===== config.mk =====
export PLATFORM = ihp-sg13g2
export DESIGN_NAME = qr_result_packer
export DESIGN_NICKNAME = d
export VERILOG_FILES = /design/src/rtl/qr_result_packer.sv
export SDC_FILE = /design/constraint.sdc
export NUM_CORES = 1
export LEC_CHECK = 0
export ABC_AREA = 1
export BUFFER_PORTS_ARGS = -buffer_cell sg13g2_buf_2
export CAP_MARGIN = 10
export CORE_MARGIN = 22
export CORE_UTILIZATION = 53
export DETAILED_ROUTE_END_ITERATION = 8
export MAX_ROUTING_LAYER = Metal4
export PLACE_DENSITY = 0.86
export SKIP_LAST_GASP = 1
export SLEW_MARGIN = 20
export SYNTH_ARGS = -nofsm -noshare
export SYNTH_HDL_FRONTEND = slang
export SYNTH_SLANG_ARGS = --single-unit

===== constraint.sdc =====
create_clock -name clk -period 1.8 [get_ports clk]
set_input_delay 0.09 -clock clk [delete_from_list [all_inputs] [get_ports clk]]
set_output_delay 0.09 -clock clk [all_outputs]
set_load 0.02 [all_outputs]

===== src/rtl/qr_result_packer.sv =====
// Packs one four-element signed QR result into two 32-bit stream words (LO then HI),
// with frame-end marking. Optional start-of-frame user flag: QR_PACK_USER_SOF_EN.
module qr_result_packer #(
    parameter int TBITS       = 32,
    parameter int TBYTE       = 4,
    parameter int DATA_LENGTH = 13,
    parameter int NUM_COL     = 8
) (
    input  logic                     clk,
    input  logic                     rst,
    input  logic [DATA_LENGTH*4-1:0] res_data,
    input  logic                     res_valid,
    output logic                     res_ready,
    output logic [TBITS-1:0]         osif_data_din,
    output logic [TBYTE-1:0]         osif_strb_din,
    output logic                     osif_last_din,
    output logic                     osif_user_din,
    input  logic                     osif_full_n,
    output logic                     osif_write
);

    localparam int CNT_W = (NUM_COL > 1) ? $clog2(NUM_COL) : 1;
    localparam logic [CNT_W-1:0] CNT_MAX = CNT_W'(NUM_COL - 1);

    localparam logic [1:0] ST_IDLE = 2'd0;
    localparam logic [1:0] ST_LO   = 2'd1;
    localparam logic [1:0] ST_HI   = 2'd2;

    logic [1:0]               state_q, state_d;
    logic [DATA_LENGTH*4-1:0] hold_q, hold_d;
    logic [CNT_W-1:0]         frame_cnt_q, frame_cnt_d;
    logic                     xfer_s;
    logic                     write_s;
    logic [31:0]              word_s;

    function automatic logic [15:0] sext16(input logic [DATA_LENGTH-1:0] e);
        sext16 = 16'($signed(e));
    endfunction

    assign res_ready     = (state_q == ST_IDLE) || ((state_q == ST_HI) && osif_full_n);
    assign write_s       = ((state_q == ST_LO) || (state_q == ST_HI)) && osif_full_n;
    assign xfer_s        = res_valid && res_ready;
    assign osif_write    = write_s;
    assign osif_strb_din = {TBYTE{1'b1}};

    // Next-state, hold-register capture and frame counter advance
    always_comb begin
        state_d     = state_q;
        hold_d      = hold_q;
        frame_cnt_d = frame_cnt_q;
        if (xfer_s) begin
            hold_d = res_data;
        end else begin
            hold_d = hold_q;
        end
        case (state_q)
            ST_IDLE: begin
                if (xfer_s) state_d = ST_LO;
                else        state_d = ST_IDLE;
            end
            ST_LO: begin
                if (osif_full_n) state_d = ST_HI;
                else             state_d = ST_LO;
            end
            ST_HI: begin
                if (osif_full_n && xfer_s)  state_d = ST_LO;
                else if (osif_full_n)       state_d = ST_IDLE;
                else                        state_d = ST_HI;
            end
            default: state_d = ST_IDLE;
        endcase
        if (write_s && (state_q == ST_HI)) begin
            if (frame_cnt_q == CNT_MAX) frame_cnt_d = {CNT_W{1'b0}};
            else                        frame_cnt_d = frame_cnt_q + CNT_W'(1);
        end else begin
            frame_cnt_d = frame_cnt_q;
        end
    end

    // Stream word selection; outputs are forced to zero when no write happens
    always_comb begin
        word_s        = 32'h0000_0000;
        osif_data_din = {TBITS{1'b0}};
        osif_last_din = 1'b0;
        osif_user_din = 1'b0;
        case (state_q)
            ST_LO:   word_s = {sext16(hold_q[2*DATA_LENGTH-1 -: DATA_LENGTH]),
                               sext16(hold_q[DATA_LENGTH-1 -: DATA_LENGTH])};
            ST_HI:   word_s = {sext16(hold_q[4*DATA_LENGTH-1 -: DATA_LENGTH]),
                               sext16(hold_q[3*DATA_LENGTH-1 -: DATA_LENGTH])};
            default: word_s = 32'h0000_0000;
        endcase
        if (write_s) begin
            osif_data_din = TBITS'(word_s);
            osif_last_din = (state_q == ST_HI) && (frame_cnt_q == CNT_MAX);
`ifdef QR_PACK_USER_SOF_EN
            osif_user_din = (state_q == ST_LO) && (frame_cnt_q == {CNT_W{1'b0}});
`else
            osif_user_din = 1'b0;
`endif
        end else begin
            osif_data_din = {TBITS{1'b0}};
            osif_last_din = 1'b0;
            osif_user_din = 1'b0;
        end
    end

    // State, hold register and frame counter flops
    always_ff @(posedge clk or posedge rst) begin
        if (rst) begin
            state_q     <= ST_IDLE;
            hold_q      <= {(DATA_LENGTH*4){1'b0}};
            frame_cnt_q <= {CNT_W{1'b0}};
        end else begin
            state_q     <= state_d;
            hold_q      <= hold_d;
            frame_cnt_q <= frame_cnt_d;
        end
    end

endmodule


### Yosys cells after proc, flatten, opt, wreduce, memory -nomap -nowiden

Index checks and enable logic that the tools add are counted.

| storage, ports and cells | value |
|---|---|
| input bits | 56 |
| memory bits (writable) | 0 |
| memories kept | 0 |
| bits in read-only memories | 0 |
| bits in registers | 57 |
| latch bits | 0 |

| operators by class | value |
|---|---|
| equal/unequal tests | 3 |
| order comparisons | 0 |
| add/sub/neg operators | 1 |
| div/mod/pow operators | 0 |
| reductions and logical operators | 9 |
| shift-type cells | 0 |
| bitwise logic cells | 0 |
| $mul | 0 |
| muxes and demuxes | 9 |

Operator list:

| cell | number |
|---|---|
| $pmux W32 S2 | 1 |
| $mux W32 | 1 |
| $logic_and A1 B1 Y1 | 6 |
| $mux W2 | 3 |
| $pmux W2 S3 | 1 |
| $add A3 B1 Y3 const B | 1 |
| $eq A3 B3 Y1 const B | 1 |
| $mux W3 | 1 |
| $eq A2 B1 Y1 const B | 1 |
| $eq A2 B2 Y1 const B | 1 |
| $logic_not A2 Y1 | 1 |
| $logic_or A1 B1 Y1 | 2 |
| $mux W1 | 2 |

### Logic depth before layout (Yosys ltp)

Gate-level depths: netlist of run 1.

| depth | value |
|---|---|
| word-level depth | 7 |
| depth in mapped cells | 9 |
| gate-level depth less buffers | 6 |

### Worst setup path after synthesis of run 1

No wires, ideal clock.

| path | value |
|---|---|
| path kind | reg-to-output |
| from | reg state_q[1] |
| to | out osif_data_din[13] |
| cell stages (with the launch flop) | 10 |
| required time | 1,710 ps |
| setup slack | 730 ps |
| path buffers | 3 |
| arrival time | 980 ps |
| cell sequence | dfrbpq_1 -> inv_2 -> nor2_2 -> buf_4 -> nand2_2 -> nand2_2 -> buf_8 -> nand2_2 -> inv_1 -> buf_1 |

| on the way | value |
|---|---|
| cells in the longest elaborated chain, start to end | 4 |
| elaborated cells between the ends (all ways) | 6 |

RTL lines:

| element | RTL line | RTL |
|---|---|---|
| start, declared | 29 | `logic [1:0] state_q, state_d;` |
| start signal, assigned | 115 | `state_q <= state_d;` |
| branches (longest 3 deep; another with $pmux W32 S2) | n/a |  |
| $mux W32 * | 93 | `if (write_s) begin` |
| end, declared | 14 | `output logic [TBITS-1:0] osif_data_din,` |

Mark *: on every way between the ends.

### Worst setup path in the final report of run 1

| path | value |
|---|---|
| from | reg state_q[1] |
| to | out osif_data_din[7] |

The elaborated chain is that of the path after synthesis.

==> reports/results.tsv, run 1 <==
metric	value	unit
tap_cells	0	
p_leak	234	nW
vias	3404	
grt_max_degree	17	
ir_drop	11.0	mV
wl_per_cell	23.7	µm
grt_first_pass_wirelength	22600	µm
path_clk_slew	30	ps
floorplan.rows	27	
fin_worst_skew	5.02	ps
antenna_left	0	
cts_max_level	4	
cp_slowest_stage_delay	220	ps
drv_fanout	1	
clock-sinks	57	
post-dp-hpwl	10200	µm
place.gp.congestion	0.668	
fmax	593	MHz
p_sw_share	27.5	%
port-buffer-count	90	
netlist_instances	416	
r2r_slack	540	ps
die_h	148	µm
drtPass1Iterations	4	
rr_worst_depth	6	
grt_pass1_vias	3439	
p_clk_share	20.6	%
grt.total_usage	12.8	%
power.switching	1.40	mW
final_cell_mix	199 x nand2_1, 90 x buf_2, 57 x dfrbpq_1, 53 x dlygate4sd3_1, 53 x buf_1	
clk_path_buf_depth	2	
hold_depth	4	
overflow	0	
worstReg2RegEnd	hold_q[35]$_DFFE_PP0P_	
yosys_warnings	1	
grtUsagemetal3	12.8	%
failed_checks	max-fanout violations	
fin_setup_tns	0	ps
cp_common_cell	buf_1	
regArea	0.00279	mm²
dpl_cell_area	0.00657	mm²
final_area	0.00787	mm²
tightestPinTransition	288	ps
p_per_area	648	mW/mm²
antenna_found_initial	0	
hp-start	res_valid	
comb_power_share	25.9	%
r2r-start	state_q[1]$_DFF_PP0_	
period_minus_slack	1690	ps
avgSynthCellArea	13.8	µm²
setup_violations	0	
area_growth	37.3	%
slew_viol_final	0	
core_area	0.0106	mm²
drc_errors	0	
p_int	3.70	mW
syn_area	0.00573	mm²
drt_iter0_markers	259	
busiest_layer	Metal2	
cts_tree	done	
timing_worst_setup_path_type	reg -> out	
status	finished, violations left	
layout_commonest_cell	nand2_1	
ys_ff_latch	57	
die_area	0.0219	mm²
use_metal4	0.745	%
fin_cells	598	
slew_headroom	88.5	%
post-place-cells	521	
clockRootBuffer	buf_4	
place_ws	497	ps
vias_per_cell	5.69	
cp_slowest_cell	dfrbpq_1	
ios	96	
ys_seq_area_share	48.7	%
initial_core_util	54.1	%
cts_buffers	17	
timing.final.ws_setup	112	ps
ys_types	19	
drive_above_1_share	22.2	%
arrival	1600	ps
crit_path_start_kind	flop	
hold_end	hold_q[33]$_DFFE_PP0P_	
final_nets	649	
drv_cap	0	
path_max_fanout	7	
p_seq_share	53.6	%
crit_required	1710	ps
timing_hold_violations_final	0	
fin_crit_sh	93.8	%
end_kind	primary output	
die_w	148	µm
postRouteWirelength	14200	µm
multi_input_area	0.00236	mm²
rsz0062_at_grt	false	
insertion_delay	330	ps
fillers	460	
diodes	0	
hold_path_class	in -> reg	
crit_path_cell_trace	inv_2 -> nor2_2 -> buf_1 -> buf_1 -> buf_1 -> nand2_1 -> nand2_1 -> nand2_2 -> inv_1 -> buf_2	
grt_use_metal2	24.8	%
startpoint	state_q[1]$_DFF_PP0_	
-- state kept, by name (all words and copies together) (netlist names) --
register and flops:
hold_q 52, state_q 2, frame_cnt_q 3
-- worst max-delay path by stage --
stage / end / slack [ps] / depth (start not counted)
finish: osif_data_din[7] / 110 / 10
global route: osif_data_din[7] / 8 / 10
CTS: osif_data_din[8] / 140 / 10
detailed placement: osif_data_din[8] / 500 / 10
global placement: hold_q[31]$_DFFE_PP0P_ / 580 / 8
floorplan: frame_cnt_q[0]$_DFFE_PP0P_ / 500 / 1
-- cells in the mapped netlist (all sizes together) --
| library cell | number | area (µm²) |
|---|---|---|
| nand2 | 221 | 1680 |
| dfrbpq | 57 | 2790 |
| nand4 | 52 | 566 |
| buf | 41 | 381 |
| inv | 33 | 187 |
| nand3 | 2 | 18.1 |
| nor2 | 2 | 21.8 |
| o21ai | 2 | 18.1 |
| xnor2 | 2 | 29.0 |
| a21oi | 1 | 9.07 |
| nor3 | 1 | 9.07 |
| tiehi | 1 | 7.26 |
| tielo | 1 | 7.26 |
-- layout make-up --
cell class / instances / area share (%)
Sequential cell: 57 / 35.5
Timing Repair Buffer: 196 / 26.3
Multi-Input combinational cell: 283 / 29.9
Clock buffer: 17 / 4.98
Clock inverter: 7 / 0.484
Inverter: 33 / 2.38
Tie cell: 5 / 0.461
-- routing by layer --
layer,up-vias,routed length [µm]
Metal1,1702,-
Metal2,1525,7660
Metal3,177,5540
Metal4,0,971
Metal5,-,0
-- per-stage QoR --
step,utilization [%],total power [mW],hold slack [ps]
floorplan,-,3.58,171
global placement,62.1,3.90,267
detailed placement,62.1,3.96,265
CTS,74.3,5.10,106
global route,74.3,5.36,130
finish,74.3,5.10,133
-- power by group through the flow --
| stage | logic (mW) | registers, mW | clock network [mW] |
|---|---|---|---|
| finish | 1.32 | 2.73 | 1.05 |
| CTS | 1.30 | 2.73 | 1.07 |
| detailed placement | 1.22 | 2.75 | 0 |
| global placement | 1.17 | 2.72 | 0 |
| floorplan | 0.907 | 2.67 | 0 |
| global route | 1.47 | 2.77 | 1.12 |
-- worst max-delay path, delay by kind of cell (launching register included) --
family	cells	cell delay [ps]
buffers and inverters	6	700
flip-flops	1	220
AND/OR/NAND/NOR	4	340
-- cell families after synthesis --
group                  share of synthesized area (%)
AO/OA/AOI/OAI                                  0.475
XOR/XNOR                                       0.507
buffers and inverters                           9.91
flip-flops                                      48.7
other                                          0.253
AND/OR/NAND/NOR                                 40.1
-- timing repair --
| item | CTS | global route |
|---|---|---|
| resized for setup | 0 | 0 |
| hold buffers | 53 | 0 |
| setup buffers | 0 | 0 |
| endpoints found under the hold margin | 53 | 0 |
No activity file was read; power rests on OpenSTA's default activity.
==> run 2: changes to the inputs <==
--- a/config.mk
+++ b/config.mk
@@ -14,7 +14,6 @@
 export MAX_ROUTING_LAYER = Metal4
 export PLACE_DENSITY = 0.86
 export SKIP_LAST_GASP = 1
-export SLEW_MARGIN = 20
 export SYNTH_ARGS = -nofsm -noshare
 export SYNTH_HDL_FRONTEND = slang
 export SYNTH_SLANG_ARGS = --single-unit
==> constraint.sdc (replaced) <==
create_clock -name clk -period 1.8 [get_ports clk]
set_input_delay 0.27 -clock clk [delete_from_list [all_inputs] [get_ports clk]]
set_output_delay 0.27 -clock clk [all_outputs]
set_load 0.02 [all_outputs]
==> run 2 against run 1 <==
Compared with the run above: sequential power about the same; critical path type unchanged; first-iteration DRC count down 20%; the run still ends with max-fanout violations unresolved; maximum frequency increased by 1.4%; largest power group unchanged; critical endpoint is now osif_data_din[2]; clock skew about the same; final cell count shrank 8.4%; non-clock buffer count down 50.
==> reports/results.tsv, run 2 (same netlist as run 1, synthesis figures left out) <==
metric	value	unit
slew_viol_final	0	
end_kind	primary output	
tightestPinTransition	306	ps
cts_max_level	4	
die_h	148	µm
cts_buffers	17	
drv_cap	0	
ios	96	
overflow	0	
use_metal4	0	%
drtPass1Iterations	4	
path_max_fanout	7	
crit_required	1530	ps
clk_path_buf_depth	2	
fmax	601	MHz
period_minus_slack	1660	ps
place.gp.congestion	0.671	
tap_cells	0	
postRouteWirelength	12600	µm
diodes	0	
largest_reg_flops	52	
grt.total_usage	11.1	%
final_area	0.00704	mm²
area_growth	22.8	%
final_cell_mix	199 x nand2_1, 97 x buf_2, 57 x dfrbpq_1, 52 x nand4_1, 49 x buf_1	
initial_core_util	54.1	%
p_leak	261	nW
busiest_layer	Metal2	
dpl_cell_area	0.00658	mm²
timing_hold_violations_final	0	
fin_setup_tns	0	ps
drive_above_1_share	25.5	%
hold_path_class	in -> reg	
rsz0062_at_grt	false	
fin_worst_skew	5.34	ps
final_nets	599	
grt_pass1_vias	2974	
grt_first_pass_wirelength	19300	µm
clock-sinks	57	
largestRegisters	hold_q x52, frame_cnt_q x3, state_q x2	
utilization	66.5	%
post-dp-hpwl	10300	µm
largest_register	hold_q	
cts_tree	done	
p_per_area	712	mW/mm²
drt_iter0_markers	207	
drv_fanout	1	
clockRootBuffer	buf_4	
fin_crit_sh	92.4	%
ir_drop	13.2	mV
status	finished, violations left	
setup_violations	0	
arrival	1390	ps
port-buffer-count	90	
drc_errors	0	
grt_use_metal2	21.7	%
path_clk_slew	30	ps
floorplan.rows	27	
layout_commonest_cell	nand2_1	
die_area	0.0219	mm²
grtUsagemetal3	11.5	%
slew_headroom	87.8	%
die_w	148	µm
wl_per_cell	23.0	µm
timing_worst_setup_path_type	reg -> out	
insertion_delay	330	ps
vias	3006	
hold_buffers	0	
whs	111	ps
vias_per_cell	5.49	
crit_path_start_kind	flop	
failed_checks	max-fanout violations	
antenna_found_initial	0	
antenna_left	0	
grt_max_degree	17	
core_area	0.0106	mm²
run 2: report_power, final:
| group | total, mW | internal (mW) | switching [mW] |
|---|---|---|---|
| registers | 2.72 | 2.51 | 0.211 |
| clock network | 1.05 | 0.680 | 0.368 |
| logic | 1.24 | 0.464 | 0.776 |
run 2: final timing paths:
| path | startpoint | to | slack, ps | depth (start not counted) |
|---|---|---|---|---|
| max | state_q[1]$_DFF_PP0_ | osif_data_din[2] | 140 | 9 |
| max in group asynchronous | rst | hold_q[38]$_DFFE_PP0P_ | 1050 | 4 |
| min reg2reg | hold_q[12]$_DFFE_PP0P_ | hold_q[12]$_DFFE_PP0P_ | 290 | 2 |
| max reg2reg | state_q[0]$_DFF_PP0_ | hold_q[8]$_DFFE_PP0P_ | 500 | 7 |
| min in group asynchronous | rst | hold_q[24]$_DFFE_PP0P_ | 240 | 2 |
| min | res_data[26] | hold_q[26]$_DFFE_PP0P_ | 110 | 3 |
run 2: worst max-delay path: stages (launching register included):
cell      delay (ps)
dfrbpq_1         220
inv_2             40
nor2_2           140
buf_2            170
buf_1            160
nand2_1           70
nand2_1           40
nand2_1           70
inv_1             50
buf_2            100
run 2: repair_timing:
item	4_1_cts	5_1_grt
endpoints found under the setup margin	0	26
hold endpoints to repair	0	0
resized for setup	0	5
setup buffers	0	3
run 2: final cells by class:
cell class / instances / area, µm²
fillers: 556 / 3550
multi-input cells: 283 / 2360
flip-flops and latches: 57 / 2790
repair buffers: 146 / 1240
inverters: 33 / 187
clock inverters: 7 / 38.1
clock buffers: 17 / 392
tie cells: 5 / 36.3
run 2: stage by stage:
step	instances	worst slack [ps]	power, mW
2_1_floorplan	419	323	3.58
3_3_place_gp	521	448	3.88
3_5_place_dp	521	359	3.95
4_1_cts	545	33.7	5.01
5_1_grt	548	26.3	5.28
6_report	548	136	5.01
run 2: metal layers:
layer	routed length [µm]	part of all wire (%)
Metal2	6940	55
Metal4	661	5.2
Metal5	0	0
Metal3	5000	40
==> run 3: changes to the inputs <==
--- a/config.mk
+++ b/config.mk
@@ -9,10 +9,10 @@
 export BUFFER_PORTS_ARGS = -buffer_cell sg13g2_buf_2
 export CAP_MARGIN = 10
 export CORE_MARGIN = 22
-export CORE_UTILIZATION = 53
+export CORE_UTILIZATION = 55
 export DETAILED_ROUTE_END_ITERATION = 8
 export MAX_ROUTING_LAYER = Metal4
-export PLACE_DENSITY = 0.86
+export PLACE_DENSITY = 0.89
 export SKIP_LAST_GASP = 1
 export SYNTH_ARGS = -nofsm -noshare
 export SYNTH_HDL_FRONTEND = slang
==> constraint.sdc (replaced) <==
create_clock -name clk -period 2 [get_ports clk]
set_input_delay 0.3 -clock clk [delete_from_list [all_inputs] [get_ports clk]]
set_output_delay 0.3 -clock clk [all_outputs]
set_load 0.02 [all_outputs]
==> run 3 against run 2 <==
Compared with the run above: the run still ends with max-fanout violations unresolved; largest cell class unchanged; total power shrank 9.2%; sequential cell count stayed put; via count grew 5.8%; final cell count down 0.18%; sequential share of layout area rose by 0.11 points; global-route usage rose by 1.3 points.
==> reports/results.tsv, run 3 (same netlist as run 1, synthesis figures left out) <==
metric	value	unit
status	finished, violations left	
failed_checks	max-fanout violations	
slew_viol_final	0	
p_leak	230	nW
insertion_delay	320	ps
layout_commonest_cell	nand2_1	
path_max_fanout	8	
total_power	4.55	mW
hold_depth	3	
setup_violations	0	
rr_worst_depth	7	
fin_crit_sh	87.3	%
cp_num_buf_inv	4	
largestRegisters	hold_q x52, frame_cnt_q x3, state_q x2	
wl_per_cell	24.7	µm
post-dp-hpwl	10700	µm
drt_iter0_markers	290	
crit_path_start_kind	flop	
port-buffer-count	90	
arrival	1450	ps
crit_path_cell_trace	inv_2 -> nor2_2 -> nand2_2 -> nand2_2 -> buf_1 -> nand2_2 -> inv_1 -> buf_2	
post_cts_resized	0	
grt_max_degree	17	
area_growth	22.5	%
slew_headroom	90.5	%
drive_above_1_share	24.3	%
ios	96	
rsz0062_at_grt	false	
cp_common_cell	nand2_2	
crit_required	1700	ps
path_clk_slew	30	ps
end_kind	primary output	
cts_setup_buffers	0	
ir_drop	8.65	mV
timing_worst_setup_path_type	reg -> out	
vias_per_cell	5.82	
timing.final.ws_setup	254	ps
fillers	487	
postRouteWirelength	13500	µm
drtPass1Iterations	4	
cp_top_family	simple AND/OR/NAND/NOR gates	
cp_slowest_cell	dfrbpq_1	
grt.total_usage	12.4	%
diodes	0	
hold_end	hold_q[1]$_DFFE_PP0P_	
antenna_left	0	
fmax	573	MHz
tap_cells	0	
period_minus_slack	1750	ps
cts_max_level	4	
tightestPinTransition	238	ps
worstReg2RegEnd	hold_q[6]$_DFFE_PP0P_	
drv_fanout	1	
fin_worst_skew	3.07	ps
initial_core_util	57.3	%
r2r_slack	660	ps
hp-start	res_data[1]	
final_nets	598	
drv_cap	0	
timing_hold_violations_final	0	
p_per_area	648	mW/mm²
hold_buffers	0	
overflow	0	
clk_path_buf_depth	2	
clock-sinks	57	
die_w	146	µm
r2r-start	state_q[0]$_DFF_PP0_	
final_cell_mix	199 x nand2_1, 90 x buf_2, 57 x dfrbpq_1, 55 x buf_1, 52 x nand4_1	
hold_path_class	in -> reg	
grt_first_pass_wirelength	21200	µm
vias	3181	
die_area	0.0213	mm²
core_area	0.0100	mm²
place.gp.congestion	0.646	
grt_pass1_vias	3153	
fin_cells	547	
drc_errors	0	
largest_register	hold_q	
fin_setup_tns	0	ps
cts_buffers	17	
place_ws	588	ps
cp_slowest_stage_delay	230	ps
antenna_found_initial	0	
floorplan.rows	26	
clockRootBuffer	buf_4	
largest_reg_flops	52	
cts_tree	done	
post-place-cells	523	
die_h	146	µm
==> run 3: changes by cell type in the layout (fill, tap and decap cells not counted) <==
cell | before | now
buf_1 | 49 | 55
buf_2 | 97 | 90
==> run 3: per-stage QoR <==
step / utilization (%) / instance area (µm²) / hold slack, ps
after global routing: 70.2 / 7020 / 126
after global placement: 65.9 / 6590 / 275
after detailed placement: 65.9 / 6590 / 279
after floorplan: - / 5750 / 265
after CTS: 70.2 / 7020 / 131
final: 70.2 / 7020 / 149
==> run 3: area by class of cell <==
class / count / area, µm² / share of cell area, %
flip-flops and latches: 57 / 2790 / 39.8
multi-input cells: 283 / 2360 / 33.6
clock inverters: 7 / 38.1 / 0.543
clock buffers: 17 / 392 / 5.59
tie cells: 5 / 36.3 / 0.517
repair buffers: 145 / 1220 / 17.3
inverters: 33 / 187 / 2.66
==> run 3: power breakdown <==
part           total, mW  internal [mW]  switching, mW
Clock              0.952          0.611          0.341
Combinational       1.13          0.406          0.724
Sequential          2.46           2.26          0.205
==> run 3: tightest hold or removal path: stages <==
cell     delay (ps)
buf_2            60
nand4_1          40
nand2_1          40
==> run 3: per-layer routing <==
| metal | GRT usage, % | vias up | wire length [µm] |
|---|---|---|---|
| Metal1 | - | 1602 | - |
| Metal2 | 25.3 | 1454 | 7470 |
| Metal3 | 11.9 | 125 | 5230 |
| Metal4 | 0.216 | 0 | 829 |
| Metal5 | - | - | 0 |
==> run 3: how the worst max path moves through the flow <==
stage / from / slack (ps) / cells after the start / to
floorplan: rst / 490 / 1 / frame_cnt_q[0]$_DFFE_PP0P_
global placement: osif_full_n / 630 / 8 / hold_q[6]$_DFFE_PP0P_
detailed placement: osif_full_n / 590 / 8 / hold_q[0]$_DFFE_PP0P_
CTS: state_q[1]$_DFF_PP0_ / 240 / 8 / osif_data_din[26]
global route: state_q[1]$_DFF_PP0_ / 80 / 8 / osif_data_din[26]
finish: state_q[1]$_DFF_PP0_ / 250 / 8 / osif_data_din[26]
